==> src/rtl/pipe_hazard_ctrl_if.sv <==
// Hazard-controller bundle: hazard sources from the pipeline stages and the
// stall/bubble controls returned to every pipeline register and the PC.
interface pipe_hazard_ctrl_if;
  logic [4:0] id_rs;
  logic [4:0] id_rt;
  logic       id_use_rs;
  logic       id_use_rt;
  logic       id_use_hilo;
  logic       id_is_muldiv;
  logic [4:0] ex_rd;
  logic       ex_wen;
  logic       ex_is_load;
  logic       ex_muldiv_start;
  logic       ex_branch_taken;
  logic       mem_req;
  logic       mem_ready;
  logic       stall_pc;
  logic       stall_ifid;
  logic       stall_idex;
  logic       stall_exmem;
  logic       stall_memwb;
  logic       bubble_ifid;
  logic       bubble_idex;
  logic       bubble_exmem;
  logic       bubble_memwb;
  logic       muldiv_busy;

  modport master (
    input  id_rs, id_rt, id_use_rs, id_use_rt, id_use_hilo, id_is_muldiv,
    input  ex_rd, ex_wen, ex_is_load, ex_muldiv_start, ex_branch_taken,
    input  mem_req, mem_ready,
    output stall_pc, stall_ifid, stall_idex, stall_exmem, stall_memwb,
    output bubble_ifid, bubble_idex, bubble_exmem, bubble_memwb,
    output muldiv_busy
  );

  modport slave (
    output id_rs, id_rt, id_use_rs, id_use_rt, id_use_hilo, id_is_muldiv,
    output ex_rd, ex_wen, ex_is_load, ex_muldiv_start, ex_branch_taken,
    output mem_req, mem_ready,
    input  stall_pc, stall_ifid, stall_idex, stall_exmem, stall_memwb,
    input  bubble_ifid, bubble_idex, bubble_exmem, bubble_memwb,
    input  muldiv_busy
  );
endinterface

==> src/rtl/pipe_hazard_ctrl.sv <==
// Hazard/sequencing controller for the 5-stage MIPS pipeline.
// Define PIPE_HAZARD_CTRL_MULDIV_EN to track mul/div occupancy and stall HI/LO users.
module pipe_hazard_ctrl #(
  parameter int MULDIV_CYCLES = 32,
  parameter int CNT_W         = $clog2(MULDIV_CYCLES + 1)
) (
  input  logic                 clk,
  input  logic                 resetn,
  pipe_hazard_ctrl_if.master   hz
);

  logic mem_wait;
  logic load_use;
  logic md_haz;
  logic busy;

  assign mem_wait = hz.mem_req & ~hz.mem_ready;

  assign load_use = hz.ex_is_load & hz.ex_wen & (hz.ex_rd != 5'd0) &
                    ((hz.id_use_rs & (hz.id_rs == hz.ex_rd)) |
                     (hz.id_use_rt & (hz.id_rt == hz.ex_rd)));

`ifdef PIPE_HAZARD_CTRL_MULDIV_EN
  logic [CNT_W-1:0] cnt;

  // Counter keeps running through memory waits; an issue held by a wait does not load it.
  always_ff @(posedge clk or negedge resetn) begin
    if (!resetn)
      cnt <= '0;
    else if (hz.ex_muldiv_start && !mem_wait)
      cnt <= CNT_W'(MULDIV_CYCLES);
    else if (cnt != '0)
      cnt <= cnt - CNT_W'(1);
  end

  assign busy   = (cnt != '0);
  assign md_haz = busy & (hz.id_use_hilo | hz.id_is_muldiv);
`else
  logic unused_md;

  assign busy      = 1'b0;
  assign md_haz    = 1'b0;
  assign unused_md = ^{clk, hz.id_use_hilo, hz.id_is_muldiv, hz.ex_muldiv_start};
`endif

  logic s_pc, s_ifid, s_idex, s_exmem, s_memwb;
  logic b_ifid, b_idex, b_exmem, b_memwb;

  // Strict priority: memory wait, then taken branch (ID is wrong-path), then ID hazards.
  always_comb begin
    s_pc    = 1'b0;
    s_ifid  = 1'b0;
    s_idex  = 1'b0;
    s_exmem = 1'b0;
    s_memwb = 1'b0;
    b_ifid  = 1'b0;
    b_idex  = 1'b0;
    b_exmem = 1'b0;
    b_memwb = 1'b0;
    if (!resetn) begin
      b_ifid  = 1'b1;
      b_idex  = 1'b1;
      b_exmem = 1'b1;
      b_memwb = 1'b1;
    end else if (mem_wait) begin
      s_pc    = 1'b1;
      s_ifid  = 1'b1;
      s_idex  = 1'b1;
      s_exmem = 1'b1;
      b_memwb = 1'b1;
    end else if (hz.ex_branch_taken) begin
      b_ifid  = 1'b1;
      b_idex  = 1'b1;
    end else if (load_use || md_haz) begin
      s_pc    = 1'b1;
      s_ifid  = 1'b1;
      b_idex  = 1'b1;
    end
  end

  assign hz.stall_pc     = s_pc;
  assign hz.stall_ifid   = s_ifid;
  assign hz.stall_idex   = s_idex;
  assign hz.stall_exmem  = s_exmem;
  assign hz.stall_memwb  = s_memwb;
  assign hz.bubble_ifid  = b_ifid;
  assign hz.bubble_idex  = b_idex;
  assign hz.bubble_exmem = b_exmem;
  assign hz.bubble_memwb = b_memwb;
  assign hz.muldiv_busy  = busy;

endmodule

==> src/flat_wrapper.sv <==
// flat-port wrapper written by rule: the top's interface ports become plain ports
module pipe_hazard_ctrl_flat 
#(
  parameter int MULDIV_CYCLES = 32,
  parameter int CNT_W         = $clog2(MULDIV_CYCLES + 1)
)
  (clk, resetn, hz_id_rs, hz_id_rt, hz_id_use_rs, hz_id_use_rt, hz_id_use_hilo, hz_id_is_muldiv, hz_ex_rd, hz_ex_wen, hz_ex_is_load, hz_ex_muldiv_start, hz_ex_branch_taken, hz_mem_req, hz_mem_ready, hz_stall_pc, hz_stall_ifid, hz_stall_idex, hz_stall_exmem, hz_stall_memwb, hz_bubble_ifid, hz_bubble_idex, hz_bubble_exmem, hz_bubble_memwb, hz_muldiv_busy);
  pipe_hazard_ctrl_if hz_i ();
  input  logic clk;
  input  logic resetn;
  input wire logic [$bits(hz_i.id_rs)-1:0] hz_id_rs;
  input wire logic [$bits(hz_i.id_rt)-1:0] hz_id_rt;
  input wire logic [$bits(hz_i.id_use_rs)-1:0] hz_id_use_rs;
  input wire logic [$bits(hz_i.id_use_rt)-1:0] hz_id_use_rt;
  input wire logic [$bits(hz_i.id_use_hilo)-1:0] hz_id_use_hilo;
  input wire logic [$bits(hz_i.id_is_muldiv)-1:0] hz_id_is_muldiv;
  input wire logic [$bits(hz_i.ex_rd)-1:0] hz_ex_rd;
  input wire logic [$bits(hz_i.ex_wen)-1:0] hz_ex_wen;
  input wire logic [$bits(hz_i.ex_is_load)-1:0] hz_ex_is_load;
  input wire logic [$bits(hz_i.ex_muldiv_start)-1:0] hz_ex_muldiv_start;
  input wire logic [$bits(hz_i.ex_branch_taken)-1:0] hz_ex_branch_taken;
  input wire logic [$bits(hz_i.mem_req)-1:0] hz_mem_req;
  input wire logic [$bits(hz_i.mem_ready)-1:0] hz_mem_ready;
  output wire logic [$bits(hz_i.stall_pc)-1:0] hz_stall_pc;
  output wire logic [$bits(hz_i.stall_ifid)-1:0] hz_stall_ifid;
  output wire logic [$bits(hz_i.stall_idex)-1:0] hz_stall_idex;
  output wire logic [$bits(hz_i.stall_exmem)-1:0] hz_stall_exmem;
  output wire logic [$bits(hz_i.stall_memwb)-1:0] hz_stall_memwb;
  output wire logic [$bits(hz_i.bubble_ifid)-1:0] hz_bubble_ifid;
  output wire logic [$bits(hz_i.bubble_idex)-1:0] hz_bubble_idex;
  output wire logic [$bits(hz_i.bubble_exmem)-1:0] hz_bubble_exmem;
  output wire logic [$bits(hz_i.bubble_memwb)-1:0] hz_bubble_memwb;
  output wire logic [$bits(hz_i.muldiv_busy)-1:0] hz_muldiv_busy;
  assign hz_i.id_rs = hz_id_rs;
  assign hz_i.id_rt = hz_id_rt;
  assign hz_i.id_use_rs = hz_id_use_rs;
  assign hz_i.id_use_rt = hz_id_use_rt;
  assign hz_i.id_use_hilo = hz_id_use_hilo;
  assign hz_i.id_is_muldiv = hz_id_is_muldiv;
  assign hz_i.ex_rd = hz_ex_rd;
  assign hz_i.ex_wen = hz_ex_wen;
  assign hz_i.ex_is_load = hz_ex_is_load;
  assign hz_i.ex_muldiv_start = hz_ex_muldiv_start;
  assign hz_i.ex_branch_taken = hz_ex_branch_taken;
  assign hz_i.mem_req = hz_mem_req;
  assign hz_i.mem_ready = hz_mem_ready;
  assign hz_stall_pc = hz_i.stall_pc;
  assign hz_stall_ifid = hz_i.stall_ifid;
  assign hz_stall_idex = hz_i.stall_idex;
  assign hz_stall_exmem = hz_i.stall_exmem;
  assign hz_stall_memwb = hz_i.stall_memwb;
  assign hz_bubble_ifid = hz_i.bubble_ifid;
  assign hz_bubble_idex = hz_i.bubble_idex;
  assign hz_bubble_exmem = hz_i.bubble_exmem;
  assign hz_bubble_memwb = hz_i.bubble_memwb;
  assign hz_muldiv_busy = hz_i.muldiv_busy;
  pipe_hazard_ctrl #(.MULDIV_CYCLES(MULDIV_CYCLES), .CNT_W(CNT_W)) u_core (.clk(clk), .resetn(resetn), .hz(hz_i));
endmodule
==> config.mk <==
export PLATFORM = asap7
export DESIGN_NAME = pipe_hazard_ctrl_flat
export DESIGN_NICKNAME = d
export VERILOG_FILES = /design/src/rtl/pipe_hazard_ctrl_if.sv /design/src/rtl/pipe_hazard_ctrl.sv /design/src/flat_wrapper.sv
export SDC_FILE = /design/constraint.sdc
export NUM_CORES = 1
export LEC_CHECK = 0
export BUFFER_PORTS_ARGS = -buffer_cell BUFx2_ASAP7_75t_R
export CAP_MARGIN = 20
export CORE_AREA = 1.5 1.5 5.6 5.8
export CORNER = TC
export DETAILED_ROUTE_END_ITERATION = 6
export DIE_AREA = 0 0 7.1 7.3
export PLACE_DENSITY_LB_ADDON = 0.15
export SYNTH_ARGS = -nofsm -noshare
export SYNTH_HDL_FRONTEND = slang
export SYNTH_SLANG_ARGS = --single-unit
==> constraint.sdc <==
# times in ps, capacitances in fF
create_clock -name vclk -period 230
set_clock_uncertainty 20 [all_clocks]
set_input_delay 46 -clock vclk [all_inputs]
set_output_delay 46 -clock vclk [all_outputs]
set_load 2 [all_outputs]
Yosys cells after proc, flatten, opt, wreduce, memory -nomap -nowiden --
Cells that the tools add are included.
Cells by class: muxes and demuxes 14, reductions and logical operators 1, eq/ne operators 2, bitwise gates (word level) 8
Operator list (number):
- two-way mux 1 bit | 14
- equality test 5 bit | 2
- AND 1 bit | 6
- nonzero test 5 bit | 1
- NOT 1 bit | 1
- OR 1 bit | 1
Storage, ports and cells: output and inout port bits 10, bits in registers 0, logic and storage cells 25, bits of input ports 27

Longest topological paths before layout --
Gate-level depths: netlist of the first run.
depth in word-level cells 8, depth in mapped cells 5, mapped depth without buffers 4

Worst setup path after synthesis of the first run --
No wires, ideal clock.
kind in2out, start input hz_id_rt[3], end output hz_stall_pc, arrival 171.6 ps, data required time 164.0 ps, path buffers 1, stages on the path 5, slack -7.6 ps, cell sequence XNOR2x2 > AND2x2 > AO22x2 > AO21x2 > BUFx2
On the way: word-level cells in the longest chain between the ends 8
Ends and longest elaborated chain:
- start: declaration | line flat_wrapper.sv:12 | input wire logic [$bits(hz_i.id_rt)-1:0] hz_id_rt;
- equality test 5 bit | line pipe_hazard_ctrl.sv:21 | (hz.id_use_rt & (hz.id_rt == hz.ex_rd)));
- AND 1 bit | line pipe_hazard_ctrl.sv:21
- OR 1 bit | line pipe_hazard_ctrl.sv:20 | ((hz.id_use_rs & (hz.id_rs == hz.ex_rd)) |
- AND 1 bit | line pipe_hazard_ctrl.sv:19 | assign load_use = hz.ex_is_load & hz.ex_wen & (hz.ex_rd != 5'd0) &
- two-way mux 1 bit (4 in series)
- end: declaration | line flat_wrapper.sv:24 | output wire logic [$bits(hz_i.stall_pc)-1:0] hz_stall_pc;
No other way between the ends.

Worst setup path after layout of the first run --
start input hz_id_rt[2], end output hz_stall_ifid
On the way: word-level cells in the longest chain between the ends 8
Ends and longest elaborated chain:
- equality test 5 bit | line pipe_hazard_ctrl.sv:21
- AND 1 bit | line pipe_hazard_ctrl.sv:21
- OR 1 bit | line pipe_hazard_ctrl.sv:20
- AND 1 bit | line pipe_hazard_ctrl.sv:19
- two-way mux 1 bit | line pipe_hazard_ctrl.sv:74 | end else if (load_use || md_haz) begin
- two-way mux 1 bit | line pipe_hazard_ctrl.sv:71 | end else if (hz.ex_branch_taken) begin
- two-way mux 1 bit | line pipe_hazard_ctrl.sv:65 | end else if (mem_wait) begin
- two-way mux 1 bit | line pipe_hazard_ctrl.sv:60 | if (!resetn) begin
- end: declaration | line flat_wrapper.sv:25 | output wire logic [$bits(hz_i.stall_ifid)-1:0] hz_stall_ifid;
No other way between the ends.

==> results_dict.tcl, run 1 <==
set metrics [dict create \
    nNetsFinal 91 \
    synthSimpleGateAreaFrac_pct 22.45 \
    vias_per_cell 4.109 \
    dr.pass1.iters 1 \
    drv_cap 0 \
    use_m4_pct 1.622 \
    layout-area-overhead-vs-synth_pct 115.5 \
    netlist_instances 33 \
    crit_type "in -> out" \
    fin_total_pwr_uw 31.73 \
    die_h_um 7.300 \
    yosysTopAreaCell "XNOR2x2" \
    holdWs_ps 122.7 \
    dp_hpwl_um 115.2 \
    postCtsSetupBuffers 0 \
    cp_data_arrival_time_ps 183 \
    fmax_mhz 4008 \
    grt.overflow.total 0 \
    fin_ws_ps -19.48 \
    drv_slew 0 \
    fin_area_um2 7.698 \
    syn-cell-area_um2 3.572 \
    dr_total_vias 378 \
    dieArea_um2 51.83 \
    cp.required_ps 164 \
    drive_gt1_share_pct 74.19 \
    tns_ps -54.54 \
    violations "negative setup slack" \
    ant_nets 0 \
    fill_cells 113 \
    core_um2 16.40 \
    grt_pass1_wl_um 173 \
    route.detailed.drc 0 \
    slew_headroom_pct 93.07 \
    port_buffers 31 \
    yosys.area_share.adder_pct 0 \
    seq_area_um2 0 \
    clockBufferCount 0 \
    rsz0062_at_grt "true" \
    hold_viol_final 0 \
    use_m2_pct 4.962 \
    drt_iter0_drc 0 \
    io_pins 37 \
    cp-start-kind "primary input" \
    worstSetupStartpoint "hz_id_rt[2]" \
    row_count 15 \
    final_core_util_pct 46.93 \
    synth_area_leaders "XNOR2x2, XNOR2x1, AND4x1" \
    track_usage_pct 2.560 \
    synthDistinctLibCells 15 \
    cp-endpoint "hz_stall_ifid" \
    period_share_pct 108.5 \
    timing.final.crit_period_ps 249.5 \
    synth_comb_area_leader "XOR/XNOR gates" \
    grt_pass1_vias 403 \
    multi_input_area_um2 2.989 \
    syn_avg_cell_area_um2 0.1082 \
    seq_cells 0 \
    ys_warn_count 1 \
    yosys.area_share.xor_xnor_pct 46.12 \
    hp-class "in -> out" \
    dp_worst_setup_slack_ps -29.03 \
    grt.busiest_layer "M2" \
    diodes 0 \
    synth_top_cell_area_share_pct 31.43 \
    finalNonFillerCells 92 \
    p_leak_nw 7.182 \
    place_congestion 0.4713 \
    grt_max_degree 4 \
    routed_wl_um 115 \
    cp_max_fo 2 \
    dpl_cell_area_um2 6.546 \
    ys_seq_area_share_pct 0 \
    p_per_area_mw_per_mm2 4122 \
    grt_util_m3_pct 4.414 \
    dieWidth_um 7.100 \
    cp-end-kind "primary output" \
    outcome "finished, violations left" \
    peakVddDrop_v 0.0007969 \
    wl_per_cell_um 1.250 \
    initial_core_util_pct 21.78 \
    place_inst 92 \
    tightest_slew_ps 22.17 \
    synth-compound-area-share_pct 15.10 \
    setup_violations 3 \
]
## power breakdown
part,leakage (nW),switching (mW),internal (mW)
combinational,7.18,0.00982,0.0219
clock,0,0,0
sequential,0,0,0
total,7.18,0.00982,0.0219
## metal layers
| layer | vias up | wire, µm |
|---|---|---|
| M7 | - | 0 |
| M6 | 0 | 0 |
| M5 | 0 | 15 |
| M4 | 13 | 17 |
| M3 | 35 | 41 |
| M2 | 171 | 40 |
| M1 | 159 | - |
## what timing repair did
action                                  CTS  global route
pin swaps                                11             7
cloned                                    0             0
endpoints found under the setup margin    3             3
gates resized for setup                  28             7
hold buffers                              0             0
## worst min-delay path by stage
stage | cells after the start | to | slack (ps) | from
floorplan | 1 | hz_bubble_exmem | 77 | resetn
global placement | 3 | hz_bubble_memwb | 123 | hz_mem_req
detailed placement | 3 | hz_bubble_memwb | 124 | hz_mem_req
CTS | 3 | hz_bubble_memwb | 123 | hz_mem_req
global route | 3 | hz_bubble_memwb | 124 | hz_mem_req
finish | 3 | hz_bubble_memwb | 123 | hz_mem_req
## logic make-up after synthesis
kind of cell / after synthesis
XOR/XNOR: 10
buffers and inverters: 9
AND/OR/NAND/NOR: 8
AO/OA/AOI/OAI: 5
other: 1
## worst max-delay path, cell delays in order
cell     delay (ps)
BUFx3            14
XNOR2x2          28
AND4x1           29
AO22x2           23
AO21x2           25
BUFx6f           18
## area by class of cell
type	count	share of cell area (%)
Multi-Input combinational cell	23	38.83
Timing Repair Buffer	32	45.45
Tap cell	30	11.36
Inverter	5	3.220
Tie cell	2	1.136
## cells in the mapped netlist (all sizes together)
master,count
BUF,4
TIELO,1
OR5,1
AND4,3
AO22,1
OR3,1
AND5,1
OA21,1
AND2,2
INV,5
AO21,3
XNOR2,10
## cells in the final DEF, fill, tap and decap left out
| cell type | instances |
|---|---|
| XNOR2x1 | 3 |
| OR3x1 | 1 |
| BUFx2 | 16 |
| XNOR2x2 | 7 |
| AND2x2 | 2 |
| INVx3 | 1 |
| TIELOx1 | 2 |
| AO21x1 | 1 |
| BUFx3 | 5 |
| OA21x2 | 1 |
| AO21x2 | 2 |
| BUFx6f | 6 |
| OR5x1 | 1 |
| AND4x1 | 3 |
| BUFx4f | 2 |
| INVx1 | 4 |
| AND5x1 | 1 |
| AO22x2 | 1 |
| BUFx12f | 3 |
No activity file was read; power rests on OpenSTA's default activity.
==> inputs of run 2 (changes only) <==
==> constraint.sdc (replaced) <==
# times in ps, capacitances in fF
create_clock -name vclk -period 310
set_clock_uncertainty 20 [all_clocks]
set_input_delay 62 -clock vclk [all_inputs]
set_output_delay 62 -clock vclk [all_outputs]
set_load 2 [all_outputs]
==> results_dict.tcl, run 2 (synthesized netlist as in run 1, its figures left out) <==
set metrics [dict create \
    crit_type "in -> out" \
    cts_resized 0 \
    drv_cap 0 \
    holdWs_ps 148.9 \
    vias_per_cell 4.308 \
    drive_gt1_share_pct 73.77 \
    fin_area_um2 6.459 \
    grt_pass1_wl_um 161 \
    clockBufferCount 0 \
    cp.required_ps 228 \
    ant_nets 0 \
    fin_ws_ps 20.25 \
    cp_max_fo 3 \
    hp-class "in -> out" \
    dieArea_um2 51.83 \
    wl_per_cell_um 1.242 \
    tns_ps 0 \
    track_usage_pct 2.391 \
    mostFrequentLayoutCell "BUFx2" \
    fin_total_pwr_uw 18.79 \
    fill_cells 99 \
    final_cell_mix "BUFx2, XNOR2x2, INVx1" \
    tightest_slew_ps 21.39 \
    outcome "complete, no violations" \
    pwr-share-seq_pct 0 \
    grt_max_degree 5 \
    grt.overflow.total 0 \
    dpl_cell_area_um2 6.459 \
    switchingPower_uw 7.106 \
    peakVddDrop_v 0.0004812 \
    p_per_area_mw_per_mm2 2909 \
    slew_headroom_pct 93.32 \
    dp_worst_setup_slack_ps 18.89 \
    layout-area-overhead-vs-synth_pct 80.82 \
    drt_iter0_drc 0 \
    setup_violations 0 \
    route.detailed.drc 0 \
    cp-start-kind "primary input" \
    p_leak_nw 4.808 \
    switching_share_pct 37.82 \
    nNetsFinal 90 \
    dp_hpwl_um 113.4 \
    cp_data_arrival_time_ps 208 \
    postCtsSetupBuffers 0 \
    place_congestion 0.4730 \
    combPwrFrac_pct 100.0 \
    timing.final.crit_period_ps 289.8 \
    seq_area_um2 0 \
    grt_pass1_vias 385 \
    port_buffers 31 \
    rsz0062_at_grt "false" \
    seq_cells 0 \
    cp-end-kind "primary output" \
    initial_core_util_pct 21.78 \
    p_int_uw 11.68 \
    drv_slew 0 \
    io_pins 37 \
    diodes 0 \
    period_share_pct 93.47 \
    dieWidth_um 7.100 \
    routed_wl_um 113 \
    dr_total_vias 392 \
    holdBufCountCts 0 \
    die_h_um 7.300 \
    core_um2 16.40 \
    fmax_mhz 3451 \
    hold_viol_final 0 \
    dr.pass1.iters 1 \
    power.share.clock_pct 0 \
    row_count 15 \
]
[run 2: through the flow]
| stage | instances | util [%] |
|---|---|---|
| 2_1_floorplan | 34 | - |
| 5_1_grt | 91 | 39.38 |
| 3_5_place_dp | 91 | 39.38 |
| 4_1_cts | 91 | 39.38 |
| 3_3_place_gp | 91 | 39.38 |
| 6_report | 91 | 39.38 |
[run 2: final timing paths]
check,cells after the start,end,startpoint
max,6,hz_stall_ifid,hz_ex_rd[3]
min,3,hz_bubble_exmem,resetn
[run 2: cell type report]
cell class	count	area, µm²	share of cell area [%]
timing repair buffer	31	2.260	34.99
tie	2	0.08748	1.354
multi-input combinational	23	2.989	46.28
tap	30	0.8748	13.54
inverter	5	0.2479	3.837
[run 2: critical path, stage by stage]
cell     delay, ps
BUFx2           18
XNOR2x2         35
AND2x2          19
AO22x2          25
AO21x2          25
BUFx2           22
[run 2: power by group through the flow]
stage / registers (mW) / clock network (mW) / logic (mW)
after floorplan: 0 / 0 / 0.0108
after global placement: 0 / 0 / 0.0189
after detailed placement: 0 / 0 / 0.0190
after CTS: 0 / 0 / 0.0190
after global routing: 0 / 0 / 0.0197
final: 0 / 0 / 0.0188
[run 2: per-layer routing]
metal | vias up | share of wire, % | routed length, µm | track usage [%]
M6 | 0 | 0 | 0 | 0
M2 | 182 | 34 | 38 | 4.266
M7 | - | 0 | 0 | 0
M1 | 157 | - | - | -
M3 | 40 | 33 | 37 | 3.972
M5 | 0 | 13 | 15 | 1.527
M4 | 13 | 19 | 22 | 2.190
==> inputs of run 3 (changes only) <==
--- a/config.mk
+++ b/config.mk
@@ -5,12 +5,14 @@
 export SDC_FILE = /design/constraint.sdc
 export NUM_CORES = 1
 export LEC_CHECK = 0
+export ABC_AREA = 1
 export BUFFER_PORTS_ARGS = -buffer_cell BUFx2_ASAP7_75t_R
 export CAP_MARGIN = 20
 export CORE_AREA = 1.5 1.5 5.6 5.8
 export CORNER = TC
 export DETAILED_ROUTE_END_ITERATION = 6
 export DIE_AREA = 0 0 7.1 7.3
+export GPL_TIMING_DRIVEN = 0
 export PLACE_DENSITY_LB_ADDON = 0.15
 export SYNTH_ARGS = -nofsm -noshare
 export SYNTH_HDL_FRONTEND = slang
==> results_dict.tcl, run 3 <==
set metrics [dict create \
    cp_max_fo 3 \
    route.detailed.drc 0 \
    cp.buffers_inverters 3 \
    initial_core_util_pct 26.94 \
    timing.final.crit_period_ps 297.3 \
    cp-start-kind "primary input" \
    ys_warn_count 1 \
    routed_wl_um 108 \
    syn-cell-area_um2 4.418 \
    diodes 0 \
    seq_cells 0 \
    dr.pass1.iters 1 \
    synth_commonest_cells "XNOR2x1, NAND2x1, BUFx2" \
    port_buffers 31 \
    drv_cap 0 \
    netlist_instances 38 \
    synthDistinctLibCells 17 \
    peakVddDrop_v 0.0005069 \
    drt_iter0_drc 0 \
    ant_nets 0 \
    cp_slowest_cell "XNOR2x1" \
    fin_total_pwr_uw 21.44 \
    p_leak_nw 5.841 \
    cp-end-kind "primary output" \
    dp_worst_setup_slack_ps 11.19 \
    rsz0062_at_grt "false" \
    path_cells "BUFx2, XNOR2x1, NAND2x1, NOR3x1, OAI21x1, AOI21x1, BUFx2, BUFx2" \
    crit_type "in -> out" \
    row_count 15 \
    cp.required_ps 228 \
    final_cell_mix "BUFx2, XNOR2x1, NAND2x1" \
    dp_hpwl_um 111.4 \
    yosysMostFrequentCell "XNOR2x1" \
    cp_data_arrival_time_ps 215 \
    fin_ws_ps 12.67 \
    outcome "complete, no violations" \
    nNetsFinal 99 \
    io_pins 37 \
    drv_slew 0 \
    fmax_mhz 3363 \
    holdBufCountCts 0 \
    place_congestion 0.4605 \
    die_h_um 7.300 \
    dieWidth_um 7.100 \
    hp-class "in -> out" \
    layout-area-overhead-vs-synth_pct 71.94 \
    postCtsSetupBuffers 0 \
    drive_gt1_share_pct 61.43 \
    syn_avg_cell_area_um2 0.1163 \
    holdWs_ps 149.6 \
    crit_top_cell "BUFx2" \
    period_share_pct 95.91 \
    grt_max_degree 6 \
    dr_total_vias 393 \
    grt_pass1_vias 437 \
    grt.overflow.total 0 \
    seq_area_um2 0 \
    cts_resized 0 \
    grt_pass1_wl_um 180 \
    synth_top_cell_area_share_pct 39.60 \
    wl_per_cell_um 1.080 \
    crit_family "buffers and inverters" \
    clockBufferCount 0 \
    slowest_delay_ps 23 \
    setup_violations 0 \
    dieArea_um2 51.83 \
    mostFrequentLayoutCell "BUFx2" \
    ys_seq_area_share_pct 0 \
    core_um2 16.40 \
    fill_cells 103 \
    track_usage_pct 2.618 \
    path_depth 8 \
    tightest_slew_ps 26.79 \
    hold_viol_final 0 \
    min_path_cells 3 \
    p_per_area_mw_per_mm2 2823 \
    tns_ps 0 \
    vias_per_cell 3.930 \
    yosysTopAreaCell "XNOR2x1" \
    synth_area_leaders "XNOR2x1, NAND2x1, NOR3x1" \
    slew_headroom_pct 91.63 \
    multi_input_area_um2 3.776 \
]
==> run 3: cell types whose count changed after synthesis, sizes merged, moves of 2 or more <==
cell / delta
NAND2: +6
AND4: -3
AO21: -2
AOI21: +2
INV: -2
NOR2: +2
NOR3: +2
==> run 3: path summary, 6_finish.rpt <==
kind              slack (ps)        start         endpoint
hold / removal           150       resetn  hz_bubble_exmem
setup / recovery          13  hz_ex_rd[4]      hz_stall_pc
==> run 3: layout make-up <==
cell class / instances / area share, %
buffer: 5 / 5.758
timing repair buffer: 31 / 29.75
multi-input combinational: 29 / 49.71
tie: 2 / 1.152
tap: 30 / 11.52
inverter: 3 / 2.111
==> run 3: where the power goes <==
part	total, mW	leakage (nW)	internal [mW]	switching, mW
clock	0	0	0	0
sequential	0	0	0	0
combinational	0.0214	5.84	0.0114	0.0100
==> run 3: layer usage <==
metal / share of wire (%) / track usage (%) / wire, µm
M5: 16 / 2.036 / 17
M3: 41 / 4.603 / 44
M2: 28 / 4.905 / 30
M6: 0 / 0 / 0
M4: 15 / 1.460 / 16
M7: 0 / 0 / 0
==> run 3: kinds of logic after synthesis <==
group	Yosys count	share of synthesized area, %
compound gates	5	12.21
xor+xnor	10	39.60
buf+inv	8	13.53
other cells	1	0.9901
simple gates	14	33.66
==> run 3: metrics by stage <==
stage	std cells	area, µm²	utilization, %
after floorplan	39	4.461	-
after global placement	100	7.596	46.31
after detailed placement	100	7.596	46.31
after CTS	100	7.596	46.31
after global routing	100	7.596	46.31
final	100	7.596	46.31
